[src/rtl/axi_addr_qos_arbiter.sv]
// QoS-priority arbiter for the shared AXI address path: round-robin among equal
// QoS, age-based promotion, per-requester outstanding limits, grant held until handshake.
module axi_addr_qos_arbiter #(
    parameter int unsigned REQ_N      = 4,
    parameter int unsigned QOS_WIDTH  = 4,
    parameter int unsigned MAX_OUTST  = 8,
    parameter int unsigned AGE_THRESH = 16
) (
    input  logic                         clk,
    input  logic                         reset_n,
    input  logic [REQ_N-1:0]             req,
    input  logic [REQ_N*QOS_WIDTH-1:0]   req_qos,
    input  logic                         addr_hs,
    input  logic [REQ_N-1:0]             rsp_done,
    output logic [REQ_N-1:0]             grant,
    output logic [$clog2(REQ_N)-1:0]     grant_index,
    output logic                         grant_valid,
    output logic [REQ_N-1:0]             outst_full,
    output logic                         err_underflow
);

    localparam int unsigned IDX_W = $clog2(REQ_N);
    localparam int unsigned CNT_W = $clog2(MAX_OUTST + 1);
    localparam int unsigned AGE_W = $clog2(AGE_THRESH + 1);

    typedef enum logic {S_IDLE, S_GRANT} state_t;

    state_t               r_state, w_state_nxt;
    logic [REQ_N-1:0]     r_grant, w_grant_nxt;
    logic [IDX_W-1:0]     r_grant_index, w_grant_index_nxt;
    logic                 r_grant_valid, w_grant_valid_nxt;
    logic [IDX_W-1:0]     r_rr_ptr, w_rr_ptr_nxt;
    logic                 w_accept;
    logic                 r_err;
    logic [CNT_W-1:0]     r_outst [REQ_N];
    logic [AGE_W-1:0]     r_age   [REQ_N];
    logic [REQ_N-1:0]     w_full;
    logic [REQ_N-1:0]     w_elig;
    logic [QOS_WIDTH-1:0] w_eff_qos [REQ_N];
    logic [QOS_WIDTH-1:0] w_win_qos;
    logic [IDX_W-1:0]     w_win_idx;
    logic [IDX_W-1:0]     w_scan;
    logic                 w_win_found;

    // Eligibility and effective QoS; a requester that has aged out jumps to top priority
    always_comb begin
        for (int unsigned i = 0; i < REQ_N; i++) begin
            w_full[i]    = (r_outst[i] == CNT_W'(MAX_OUTST));
            w_elig[i]    = req[i] & ~w_full[i];
            w_eff_qos[i] = (r_age[i] == AGE_W'(AGE_THRESH)) ? '1
                                                            : req_qos[i*QOS_WIDTH +: QOS_WIDTH];
        end
    end

    // Scan from rr_ptr+1; strict '>' keeps the first index found among equal QoS
    always_comb begin
        w_win_found = 1'b0;
        w_win_idx   = '0;
        w_win_qos   = '0;
        w_scan      = '0;
        for (int unsigned k = 1; k <= REQ_N; k++) begin
            w_scan = IDX_W'((32'(r_rr_ptr) + k) % REQ_N);
            if (w_elig[w_scan] && (!w_win_found || (w_eff_qos[w_scan] > w_win_qos))) begin
                w_win_found = 1'b1;
                w_win_idx   = w_scan;
                w_win_qos   = w_eff_qos[w_scan];
            end
        end
    end

    always_ff @(posedge clk or negedge reset_n) begin
        if (!reset_n) begin
            r_state       <= S_IDLE;
            r_grant       <= '0;
            r_grant_index <= '0;
            r_grant_valid <= 1'b0;
            r_rr_ptr      <= IDX_W'(REQ_N - 1);
        end else begin
            r_state       <= w_state_nxt;
            r_grant       <= w_grant_nxt;
            r_grant_index <= w_grant_index_nxt;
            r_grant_valid <= w_grant_valid_nxt;
            r_rr_ptr      <= w_rr_ptr_nxt;
        end
    end

    always_comb begin
        w_state_nxt       = r_state;
        w_grant_nxt       = r_grant;
        w_grant_index_nxt = r_grant_index;
        w_grant_valid_nxt = r_grant_valid;
        w_rr_ptr_nxt      = r_rr_ptr;
        w_accept          = 1'b0;
        unique case (r_state)
            S_IDLE: begin
                if (w_win_found) begin
                    w_state_nxt       = S_GRANT;
                    w_grant_nxt       = REQ_N'(1) << w_win_idx;
                    w_grant_index_nxt = w_win_idx;
                    w_grant_valid_nxt = 1'b1;
                end
            end
            S_GRANT: begin
                if (addr_hs) begin
                    w_accept          = 1'b1;
                    w_state_nxt       = S_IDLE;
                    w_grant_nxt       = '0;
                    w_grant_index_nxt = '0;
                    w_grant_valid_nxt = 1'b0;
                    w_rr_ptr_nxt      = r_grant_index;
                end
            end
            default: w_state_nxt = S_IDLE;
        endcase
    end

    // Outstanding counters and aging; a simultaneous issue and completion cancel out
    always_ff @(posedge clk or negedge reset_n) begin
        if (!reset_n) begin
            r_err <= 1'b0;
            for (int unsigned i = 0; i < REQ_N; i++) begin
                r_outst[i] <= '0;
                r_age[i]   <= '0;
            end
        end else begin
            for (int unsigned i = 0; i < REQ_N; i++) begin
                if (w_accept && (r_grant_index == IDX_W'(i)) && !rsp_done[i]) begin
                    r_outst[i] <= r_outst[i] + CNT_W'(1);
                end else if (rsp_done[i] && !(w_accept && (r_grant_index == IDX_W'(i)))) begin
                    if (r_outst[i] == '0) begin
                        r_err <= 1'b1;
                    end else begin
                        r_outst[i] <= r_outst[i] - CNT_W'(1);
                    end
                end

                if (w_accept && (r_grant_index == IDX_W'(i))) begin
                    r_age[i] <= '0;
                end else if (!w_elig[i]) begin
                    r_age[i] <= '0;
                end else if (r_grant_valid && (r_grant_index == IDX_W'(i))) begin
                    r_age[i] <= r_age[i];
                end else if (r_age[i] != AGE_W'(AGE_THRESH)) begin
                    r_age[i] <= r_age[i] + AGE_W'(1);
                end
            end
        end
    end

    assign grant         = r_grant;
    assign grant_index   = r_grant_index;
    assign grant_valid   = r_grant_valid;
    assign outst_full    = w_full;
    assign err_underflow = r_err;

endmodule
[config.mk]
export PLATFORM = asap7
export DESIGN_NAME = axi_addr_qos_arbiter
export DESIGN_NICKNAME = d
export VERILOG_FILES = /design/src/rtl/axi_addr_qos_arbiter.sv
export SDC_FILE = /design/constraint.sdc
export NUM_CORES = 1
export LEC_CHECK = 0
export ABC_AREA = 1
export BUFFER_PORTS_ARGS = -buffer_cell BUFx2_ASAP7_75t_R
export CAP_MARGIN = 20
export CORE_ASPECT_RATIO = 0.5
export CORE_MARGIN = 1
export CORE_UTILIZATION = 35
export CORNER = BC
export DETAILED_ROUTE_END_ITERATION = 10
export PLACE_DENSITY = 0.61
export SYNTH_ARGS = -nofsm -noshare
export SYNTH_HDL_FRONTEND = slang
export SYNTH_SLANG_ARGS = --single-unit
[constraint.sdc]
# times in ps, capacitances in fF
create_clock -name clk -period 548 [get_ports clk]
set_input_delay 54.8 -clock clk [delete_from_list [all_inputs] [get_ports clk]]
set_output_delay 54.8 -clock clk [all_outputs]
set_load 3 [all_outputs]
==> run summary, run 1 <==
The run gives 0 as the number of diodes. The floorplan step defined a die boundary enclosing 265 sq um. The number of placed instances, taps included, is 781.

On the worst path, the slowest cell contributes a delay of 65 ps. Summing the sequential cell areas from Yosys gives 25.3% of the chip area. The worst hold path belongs to the class in -> reg. The final layout contains 752 nets. For the worst endpoint required time, the log shows 581 ps. By instance count, the leading cell after synthesis is INVx1_ASAP7_75t_R. The run gives 0 as the count of maximum capacitance violations.

Largest net degree at the start of global routing: 48. The startpoint identified for the worst register-to-register timing path is r_rr_ptr[0]$_DFFE_PN1P_. The run gives 0 as the count of hold-fix buffers inserted at cts. TritonCTS built the clock tree.

The area growth from synthesis to final layout is 10.5%, and the synthesized area per cell is 0.111 sq um. The TritonCTS buffer count was 5. The cell depth of the worst flop-to-flop path works out to 25. For the site row count, the log shows 36. The tree built by TritonCTS fans out to 47 sinks. The pre-antenna-repair detailed-routing pass consisted of 2 iterations. Cell occurring most often along the worst timing path: OAI21x1_ASAP7_75t_R. After legalization and detailed placement, the total HPWL measured 1140 um. For the worst endpoint data arrival time, the log shows 550 ps. Setup violations remaining at the end of the flow were counted as 0.

The count of nets left with antenna violations once routing finished came out at 0. The die is 22.0 um wide. Setup repair after global routing left no endpoint under its margin. Static timing analysis puts the maximum clock frequency at 1930 MHz. The global-route total usage across every layer came out at 6.40%. The category of the most critical setup path was reg -> reg. On the final layout, the worst clock skew is 3.04 ps. At the later pin of the worst-skew pair, clock insertion delay measures 45 ps. For the pin with the worst max-slew slack, the measured transition is 161 ps. The tools report the total wire length as 1370 um. The yosys synthesis warning count was 1. In this run the clock root is driven by a BUFx4_ASAP7_75t_R.

In this run the biggest area consumer among cell types represents 25.3% of the synthesized area. The startpoint identified for the worst hold timing path is addr_hs. In this run, the number of DRC markers left after iteration 0 of detailed routing was 103.

After detailed routing, the average wire length per cell comes to 1.73 um. The H-tree was split into 2 levels. The flow ran to the end, and the final reports show no timing, DRC or antenna violations. After detailed routing, the number of vias per cell comes to 6.60.

The via count of the first global-routing pass was 4809. The final clock period utilization by the worst path is 94.4%. For this block, the via count after detailed routing is 5231. The cell with the largest stage delay on the worst path was DFFASRHQNx1_ASAP7_75t_R. Summed over all layers, the global routing overflow is 0. Summed over all instances, the cell type with the most area after synthesis is DFFASRHQNx1_ASAP7_75t_R.

Post-route setup TNS: 0 ps. The number of buffers added on ports was 38; the final hold slack was 26.6 ps. Y dimension of the die: 12.0 um. The routed design could run at a clock period as short as 517 ps. By count the netlist is led by INVx1_ASAP7_75t_R, NAND2x1_ASAP7_75t_R, NOR2x1_ASAP7_75t_R. The run gives 0 as the final count of hold timing violations. Count of mapped cells out of synthesis: 632.

After synthesis, the share of flip-flops with an asynchronous set or reset is 100%. Buffer levels on the longest clock path: 2. The worst setup path endpoint is grant[3]$_DFFE_PN0P_. The unique cell type count in the Yosys netlist came out at 32. In this run the tightest slew margin relative to its limit is 49.6%. For this configuration, the core starts out at a cell density of 36.2%. Along the worst path, the maximum fanout reaches 22. The worst setup path is launched from a flop. The share of cells above drive strength 1 was 18.2%.

The logs give 0 for the max-slew violation count and 792 for the post-layout instance count excluding filler cells. Tracing the worst setup path back leads to its startpoint at r_rr_ptr[0]$_DFFE_PN1P_. After clock tree synthesis, the clock-pin slew on the worst setup and hold paths is 21 ps. The tools report the netlist area before placement as 70.3 sq um. The first global-routing pass estimated 2270 um of wire.

The number of instances on the worst hold path works out to 3. In the routed design, unresolved DRC markers number 0. In this run the critical register-to-register path is captured at grant[3]$_DFFE_PN0P_. The worst setup path is captured at a flop. The congestion estimate from routability-driven global placement came to 0.569.

The layout has 1019 filler cells. In this run the count of I/O pins placed on the die edge is 39. After synthesis the netlist holds a flip-flop and latch count of 47. The run gives 40.0% as the final core utilization.

The core footprint was 194 sq um; the setup slack on the worst flop-to-flop path was 31 ps. The leading register cell type out of synthesis is DFFASRHQNx1_ASAP7_75t_R. By area the synthesized netlist is led by DFFASRHQNx1_ASAP7_75t_R, NAND2x1_ASAP7_75t_R, NOR2x1_ASAP7_75t_R.
[per-layer routing]
metal	routed length [um]	track usage (%)	share of wire, %
M5	28	1.11	2.0
M3	670	13.0	49
M2	575	15.6	42
M4	98	1.34	7.1
M6	0	0	0
M7	0	0	0
[critical path: cells and delay by family, from the launching register on]
| family | cells | cell delay [ps] |
|---|---|---|
| AO/OA/AOI/OAI | 8 | 134 |
| buffers and inverters | 5 | 92 |
| flip-flops | 1 | 65 |
| AND/OR/NAND/NOR | 12 | 199 |
[cell families after synthesis]
kind of cell	count (synthesis)	synth area share [%]
compound gates	170	26.2
xor+xnor	13	2.98
fa+ha+maj	6	1.74
other cells	1	0.0622
simple gates	256	34.3
buf+inv	139	9.41
flops	47	25.3
[repair_timing]
action | CTS | global route
setup buffers | 0 | 3
endpoints found under the setup margin | 0 | 4
resized for setup | 0 | 1
[worst min-delay path by stage]
| stage | endpoint | slack (ps) |
|---|---|---|
| 6_report | r_state$_DFF_PN0_ | 27 |
| 5_1_grt | r_state$_DFF_PN0_ | 26 |
| 4_1_cts | r_state$_DFF_PN0_ | 26 |
| 3_5_place_dp | grant[1]$_DFFE_PN0P_ | 50 |
| 3_3_place_gp | grant[1]$_DFFE_PN0P_ | 50 |
| 2_1_floorplan | r_rr_ptr[0]$_DFFE_PN1P_ | 29 |
[stage by stage]
step / area (sq um) / setup WS (ps)
floorplan: 72.4 / 88.3
global placement: 76.7 / 32.7
detailed placement: 76.7 / 25.7
CTS: 77.5 / 22.7
global route: 77.8 / 7.63
finish: 77.8 / 30.9
[cells in the final DEF, fill, tap and decap left out, types with 2 or more instances in the layout]
| master | n |
|---|---|
| NAND3x1_ASAP7_75t_R | 15 |
| AO21x1_ASAP7_75t_R | 40 |
| FAx1_ASAP7_75t_R | 6 |
| AOI21x1_ASAP7_75t_R | 47 |
| BUFx3_ASAP7_75t_R | 8 |
| NAND2x2_ASAP7_75t_R | 2 |
| NOR3x1_ASAP7_75t_R | 5 |
| OR4x1_ASAP7_75t_R | 3 |
| INVx1_ASAP7_75t_R | 122 |
| DFFASRHQNx1_ASAP7_75t_R | 47 |
| BUFx4_ASAP7_75t_R | 5 |
| AND2x2_ASAP7_75t_R | 30 |
| AND3x1_ASAP7_75t_R | 25 |
| NOR2x1_ASAP7_75t_R | 76 |
| OR2x2_ASAP7_75t_R | 3 |
| XOR2x2_ASAP7_75t_R | 11 |
| OAI21x1_ASAP7_75t_R | 55 |
| OA21x2_ASAP7_75t_R | 24 |
| TIEHIx1_ASAP7_75t_R | 47 |
| INVx5_ASAP7_75t_R | 2 |
| NAND2x1_ASAP7_75t_R | 94 |
| INVx2_ASAP7_75t_R | 4 |
| BUFx2_ASAP7_75t_R | 39 |
[final cells by class]
type / count / area, sq um / area share (%)
clock buffers: 6 / 0.583 / 0.750
clock inverters: 2 / 0.204 / 0.263
inverters: 127 / 5.66 / 7.28
multi-input cells: 445 / 45.9 / 59.0
flip-flops and latches: 47 / 17.8 / 22.9
well taps: 72 / 2.10 / 2.70
tie cells: 47 / 2.06 / 2.64
repair buffers: 46 / 3.47 / 4.46
[registers in the layout, indices dropped and copies added (netlist names)]
register       count
r_outst           16
r_age             20
grant_valid        1
grant_index        2
grant              4
r_rr_ptr           2
r_state            1
err_underflow      1
Power of run 1 is left out: the tool's default activity adds up to more than one toggle a clock period on the data nets, which glitch-free logic cannot reach.
==> run 2: changes to the inputs <==
Settings changed: CORE_UTILIZATION 35 to 62, PLACE_DENSITY 0.61 to 0.91.
==> run 2 against run 1 <==
Net effect: register-to-register slack worse by 7 ps; maximum frequency shrank 1.3%; via count is 1.7% higher; clock-buffer cell count is the same; setup slack got worse by 7.0 ps; sequential share of layout area grew 0.24 points; design area shrank 1.0%; critical path depth did not move; sequential cell count did not move; global-route usage increased by 3.8 points; non-clock buffer count shrank 3.
==> run summary, run 2 (same netlist as run 1, synthesis figures left out) <==
Maximum fanout encountered on the critical timing path: 25. The first global-routing pass estimated 2160 um of wire. In the routed layout, each cell is associated on average with a via count of 6.90.

For the insertion delay of the later-clocked pin in the worst-skew pair, the log shows 45 ps. The core region is 109 sq um. TritonCTS built the clock tree.

The most numerous cell type found on the critical path is OAI21x1_ASAP7_75t_R. The number of levels in the clock H-tree is 2, and the site row count is 27. The iteration-0 DRC count of the detailed router is 75, and the number of setup buffers added after CTS is 0. 39 I/O pins were placed. Entering global routing, the biggest net connects 48 pins.

The logs give 0 for the max-slew violation count and 47.9% for the relative slew slack. Data on the critical path is required at its endpoint by 579 ps. The cell with the largest stage delay on the worst path was DFFASRHQNx1_ASAP7_75t_R. The tools report the first-pass iteration count of the detailed router as 4. In this run the deepest clock path goes through 2 buffers.

For this block, the via count after detailed routing is 5321. The clock net in this run drives a total of 47 sinks. The antenna violation net count after detailed routing came out at 0.

The buffer cell driving the clock tree root was BUFx4_ASAP7_75t_R. More flip-flops sit in one register than any other, and that register is r_age. The largest single stage delay on the critical path is 66 ps.

Flip-flop count of the largest register after layout: 20. At the worst endpoint, the arrival time is 555 ps. The repair_antennas step left the layout with diodes totalling 0.

The tools report the final count of hold timing violations as 0. STA classifies the critical path endpoint as a flop. The setup check on the worst reg-to-reg path leaves a slack of 24 ps. The share of cells above drive strength 1 was 17.9%; the y dimension of the die was 9.53 um. The number of design rule violations left after detail routing was 0; the clock-pin transition on the worst setup and hold timing paths was 22 ps. The logs give 523 for the filler cell count in the final layout and 27.5 ps for the final hold slack. The initial utilization of the core area, before any placement, comes to 64.3%.

The die outline area is 163 sq um, and the final routed wire length divided by cell count is 1.69 um. The run gives 10.2% as the global-route total usage across every layer. Max-cap violations in this run came to 0. The die width is 17.1 um. The post-layout minimum cycle time was 524 ps. Relative to the synthesized area, the layout overhead comes to 9.37%. Summed over all layers, the routed wires come to 1310 um. The tools report the count of hold-fix buffers inserted at cts as 0. Leaving out fill and tap cells, the most frequent cell in the layout is INVx1_ASAP7_75t_R. The half-perimeter wire length of the detailed placement result is 1090 um.

Timing would allow up to 1910 MHz. The final clock period utilization by the worst path was 95.6%; the slew at the pin with the worst max-slew slack was 167 ps. For the total congestion overflow, the log shows 0.

The min-delay analysis places its worst path in the category in -> reg. During placement, the flow inserted port buffers numbering 38. Routability-driven placement finished with a final weighted congestion of 0.608.

The number of cells upsized or downsized after cts came out at 0. The flow ran to the end, and the final reports show no timing, DRC or antenna violations. Together, buffers and inverters on the worst path number 5. In the layout the commonest cells are INVx1_ASAP7_75t_R, NAND2x1_ASAP7_75t_R, NOR2x1_ASAP7_75t_R. The run gives 3.25 ps as the setup skew after layout. The category of the most critical setup path is reg -> reg. The net count of the finished layout is 749. Setup repair after global routing left no endpoint under its margin. The tools report the via count of the first global-routing pass as 4873. The worst setup path is launched from a flop.

The post-route setup TNS is 0 ps, and the TritonCTS buffer count is 5. The cell family with the largest share of critical-path delay is simple AND/OR/NAND/NOR gates. Setup violations remaining at the end of the flow were counted as 0.
[run 2: changes by cell type in the layout (fill, tap and decap cells not counted), sizes merged]
cell,change
BUF,-3
[run 2: worst min-delay path, delay by kind of cell]
kind	cells	cell delay, ps
AOI/OAI and AO/OA	1	14
buffers and inverters	2	16
[run 2: per-layer routing]
metal,GRT usage [%],routed length [um]
M6,0,0
M3,21.2,652
M4,1.86,157
M2,24.2,461
M5,2.24,34
M7,0,0
[run 2: final cells by class]
cell class                 instances  area, sq um  share of cell area [%]
timing repair buffer              43         3.21                    4.17
multi-input combinational        445         45.9                    59.6
tap                               54         1.57                    2.05
clock inverter                     2        0.190                   0.246
clock buffer                       6        0.583                   0.758
sequential                        47         17.8                    23.2
tie                               47         2.06                    2.67
inverter                         127         5.64                    7.33
[run 2: path summary, 6_finish.rpt]
check | startpoint | to | depth (start not counted)
max | r_rr_ptr[0]$_DFFE_PN1P_ | grant[3]$_DFFE_PN0P_ | 25
min | addr_hs | r_state$_DFF_PN0_ | 3
max reg2reg | r_rr_ptr[0]$_DFFE_PN1P_ | grant[3]$_DFFE_PN0P_ | 25
min reg2reg | grant[1]$_DFFE_PN0P_ | grant[1]$_DFFE_PN0P_ | 3
max in group asynchronous | reset_n | r_rr_ptr[1]$_DFFE_PN1P_ | 1
min in group asynchronous | reset_n | r_outst[9]$_DFFE_PN0P_ | 1
[run 2: stage by stage]
step / worst slack [ps] / instance area, sq um / utilization [%] / cells
5_1_grt: 4.31 / 76.9 / 70.3 / 771
3_5_place_dp: 34.5 / 76.2 / 69.6 / 763
6_report: 23.9 / 76.9 / 70.3 / 771
3_3_place_gp: 44.6 / 76.2 / 69.6 / 763
4_1_cts: 30.1 / 76.9 / 70.3 / 771
2_1_floorplan: 88.3 / 72.4 / - / 678
Power of run 2 is left out for the same reason.
==> run 3: changes to the inputs <==
Settings changed: CORE_UTILIZATION 62 to 52, PLACE_DENSITY 0.91 to 0.8.
==> run 3 against run 2 <==
Net effect: setup slack better by 6.3 ps; wire length is 0.77% lower; sequential share of layout area is 0.20 points lower; via count is 1.0% lower; die area is 16% higher; clock skew is 0.66 ps higher; highest routed layer unchanged.
==> run summary, run 3 (same netlist as run 1, synthesis figures left out) <==
Setup repair after global routing left no endpoint under its margin. In the post-route analysis, the smallest setup slack over all paths is 30.2 ps. For this configuration, the core starts out at a cell density of 52.9%. The slowest stage of the critical path belongs to the cell DFFASRHQNx1_ASAP7_75t_R. Setup slack at placement: 42.3 ps. From bottom edge to top edge, the die measures 10.2 um. The clock passes through at most 2 buffers. The slew at the pin with the worst max-slew slack is 175 ps, and the max-slew violation count is 0. The share of cells above drive strength 1 was 18.0%. Once layout is complete, the cells apart from fillers number 778. For this run, design rule violations remaining after detail routing come to 0. The die width is 18.4 um. After the first detailed-routing iteration, the DRC count stood at 125. The total I/O pin count is 39. The kind of capture point of the worst setup path is a flop.

Measured in cells, the most critical reg-to-reg path has a length of 25. The tree is rooted in a BUFx4_ASAP7_75t_R. Post-route setup TNS: 0 ps. Cell occurring most often along the worst timing path: OAI21x1_ASAP7_75t_R. The worst endpoint data arrival time is 551 ps. The total wire length was 1300 um; the delay contributed by the slowest stage of the critical path was 62 ps. Clock-pin slew was measured on the worst setup and hold paths at 23 ps. At the end of the flow, the number of nets in the layout was 750.

The path with the worst hold slack has its endpoint at r_state$_DFF_PN0_. The count of hold-fix buffers inserted at cts was 0. The flip-flop count of the largest register after layout was 20; the number of levels in the clock H-tree was 2. The final design area excluding fillers was 77.6 sq um. The floorplan step defined a core boundary enclosing 133 sq um.

Worst endpoint required time: 581 ps. The number of buffers and inverters on the critical path is 5. After detailed routing, the average wire length per cell comes to 1.66 um. The run gives 4860 as the via count of the first global-routing pass. The flow ran to the end, and the final reports show no timing, DRC or antenna violations. Once detail routing completed, the nets flagged for antenna violations numbered 0. The half-perimeter wire length of the detailed placement result is 1080 um. The largest net degree at the start of global routing is 48.

Category of the most critical setup path: reg -> reg. Summing all placed instances gives a cell area of 76.4 sq um. Along the worst path, the maximum fanout reaches 25.

After global routing the overflow that remains totals 0. The number of instances on the worst hold path works out to 3. The final-report setup violation count was 0. In this run the worst hold path is classified as in -> reg. The number of antenna diodes in the final layout is 0. The logs give 770 for the number of instances in the placed design and 47 for the number of sinks driven by the clock tree. For the final count of hold timing violations, the log shows 0. The most common library cell in the layout ignoring fill and taps was INVx1_ASAP7_75t_R. The first global-routing pass estimated 2200 um of wire. For the worst-skew pair, the clock arrives at the later sink with an insertion delay of 46 ps.

The setup slack on the worst flop-to-flop path came out at 30 ps. Relative to the synthesized area, the layout overhead comes to 10.3%. In the routed layout, each cell is associated on average with a via count of 6.77. For this run, the top clock speed supported by timing is 1930 MHz. TritonCTS built the clock tree.

Of the available clock period, the critical path in the final layout requires 94.5%. Port buffering added 38 buffers. The number of cells upsized or downsized after cts was 0; the first-pass iteration count of the detailed router was 4. r_age holds more flip-flops than any other register. The die covers 189 sq um.

The site row count came out at 30. In this run the critical register-to-register path is captured at grant[3]$_DFFE_PN0P_. The number of setup buffers added after CTS is 0, and the TritonCTS buffer count is 5. The library cells used most frequently in the layout, excluding fill and tap cells, are INVx1_ASAP7_75t_R, NAND2x1_ASAP7_75t_R, NOR2x1_ASAP7_75t_R.

The startpoint identified for the worst register-to-register timing path is r_rr_ptr[0]$_DFFE_PN1P_. Broken down by cell family, the worst path's largest delay share belongs to simple AND/OR/NAND/NOR gates. The run gives 45.2% as the relative slew slack.

The congestion estimate from routability-driven global placement came to 0.583. Global routing consumed, over all layers together, 8.85% of the routing resources. The count of maximum capacitance violations is 0. STA classifies the critical path startpoint as a flop. Subtracting the final worst setup slack from the clock period gives 518 ps. The run gives 3.91 ps as the setup skew after layout.

The start point of the worst min-delay path is addr_hs. The total vias in the final route is 5266.
run 3: worst max-delay path by stage:
stage / slack [ps] / end / from / cells past startpoint
2_1_floorplan: 88 / grant[3]$_DFFE_PN0P_ / r_age[12]$_DFFE_PN0P_ / 26
4_1_cts: 41 / grant[3]$_DFFE_PN0P_ / r_rr_ptr[0]$_DFFE_PN1P_ / 24
5_1_grt: 12 / grant[3]$_DFFE_PN0P_ / r_rr_ptr[0]$_DFFE_PN1P_ / 25
3_3_place_gp: 52 / grant[3]$_DFFE_PN0P_ / r_rr_ptr[0]$_DFFE_PN1P_ / 24
3_5_place_dp: 42 / grant[3]$_DFFE_PN0P_ / r_rr_ptr[0]$_DFFE_PN1P_ / 24
6_report: 30 / grant[3]$_DFFE_PN0P_ / r_rr_ptr[0]$_DFFE_PN1P_ / 25
run 3: final cells by class:
type / count / area (sq um)
clock buffer: 6 / 0.744
timing repair buffer: 44 / 3.30
tap: 60 / 1.75
inverter: 127 / 5.64
tie: 47 / 2.06
clock inverter: 2 / 0.423
fill: 703 / 55.4
sequential: 47 / 17.8
multi-input combinational: 445 / 45.9
run 3: metal layers:
metal  global-route usage [%]  up-vias  routed length, um
M4                       1.23       41                111
M3                       18.5      290                644
M2                       21.2     2839                501
M5                       1.75        0                 37
M1                          -     2096                  -
M7                          0        -                  0
M6                          0        0                  0
run 3: metrics by stage:
stage / hold WS, ps / utilization [%]
5_1_grt: 24.6 / 58.4
2_1_floorplan: 29.0 / -
3_5_place_dp: 49.4 / 57.5
6_report: 25.7 / 58.4
3_3_place_gp: 49.9 / 57.5
4_1_cts: 24.9 / 58.4
run 3: worst register-to-register path, stage by stage, from the launching register on:
cell	delay, ps
DFFASRHQNx1_ASAP7_75t_R	62
INVx3_ASAP7_75t_R	37
NAND2x1_ASAP7_75t_R	37
AOI21x1_ASAP7_75t_R	13
NOR2x1_ASAP7_75t_R	25
INVx1_ASAP7_75t_R	27
NAND2x1_ASAP7_75t_R	16
OA21x2_ASAP7_75t_R	18
OAI21x1_ASAP7_75t_R	28
NAND2x1_ASAP7_75t_R	32
NOR2x1_ASAP7_75t_R	14
OAI21x1_ASAP7_75t_R	12
NAND2x1_ASAP7_75t_R	11
NOR2x1_ASAP7_75t_R	10
OAI21x1_ASAP7_75t_R	28
NAND2x1_ASAP7_75t_R	23
INVx1_ASAP7_75t_R	10
OAI21x1_ASAP7_75t_R	11
NOR2x1_ASAP7_75t_R	10
NOR2x1_ASAP7_75t_R	11
OAI21x1_ASAP7_75t_R	21
NAND2x2_ASAP7_75t_R	17
INVx2_ASAP7_75t_R	10
NOR2x2_ASAP7_75t_R	11
INVx2_ASAP7_75t_R	6
OAI21x1_ASAP7_75t_R	8
Power of run 3 is left out for the same reason.
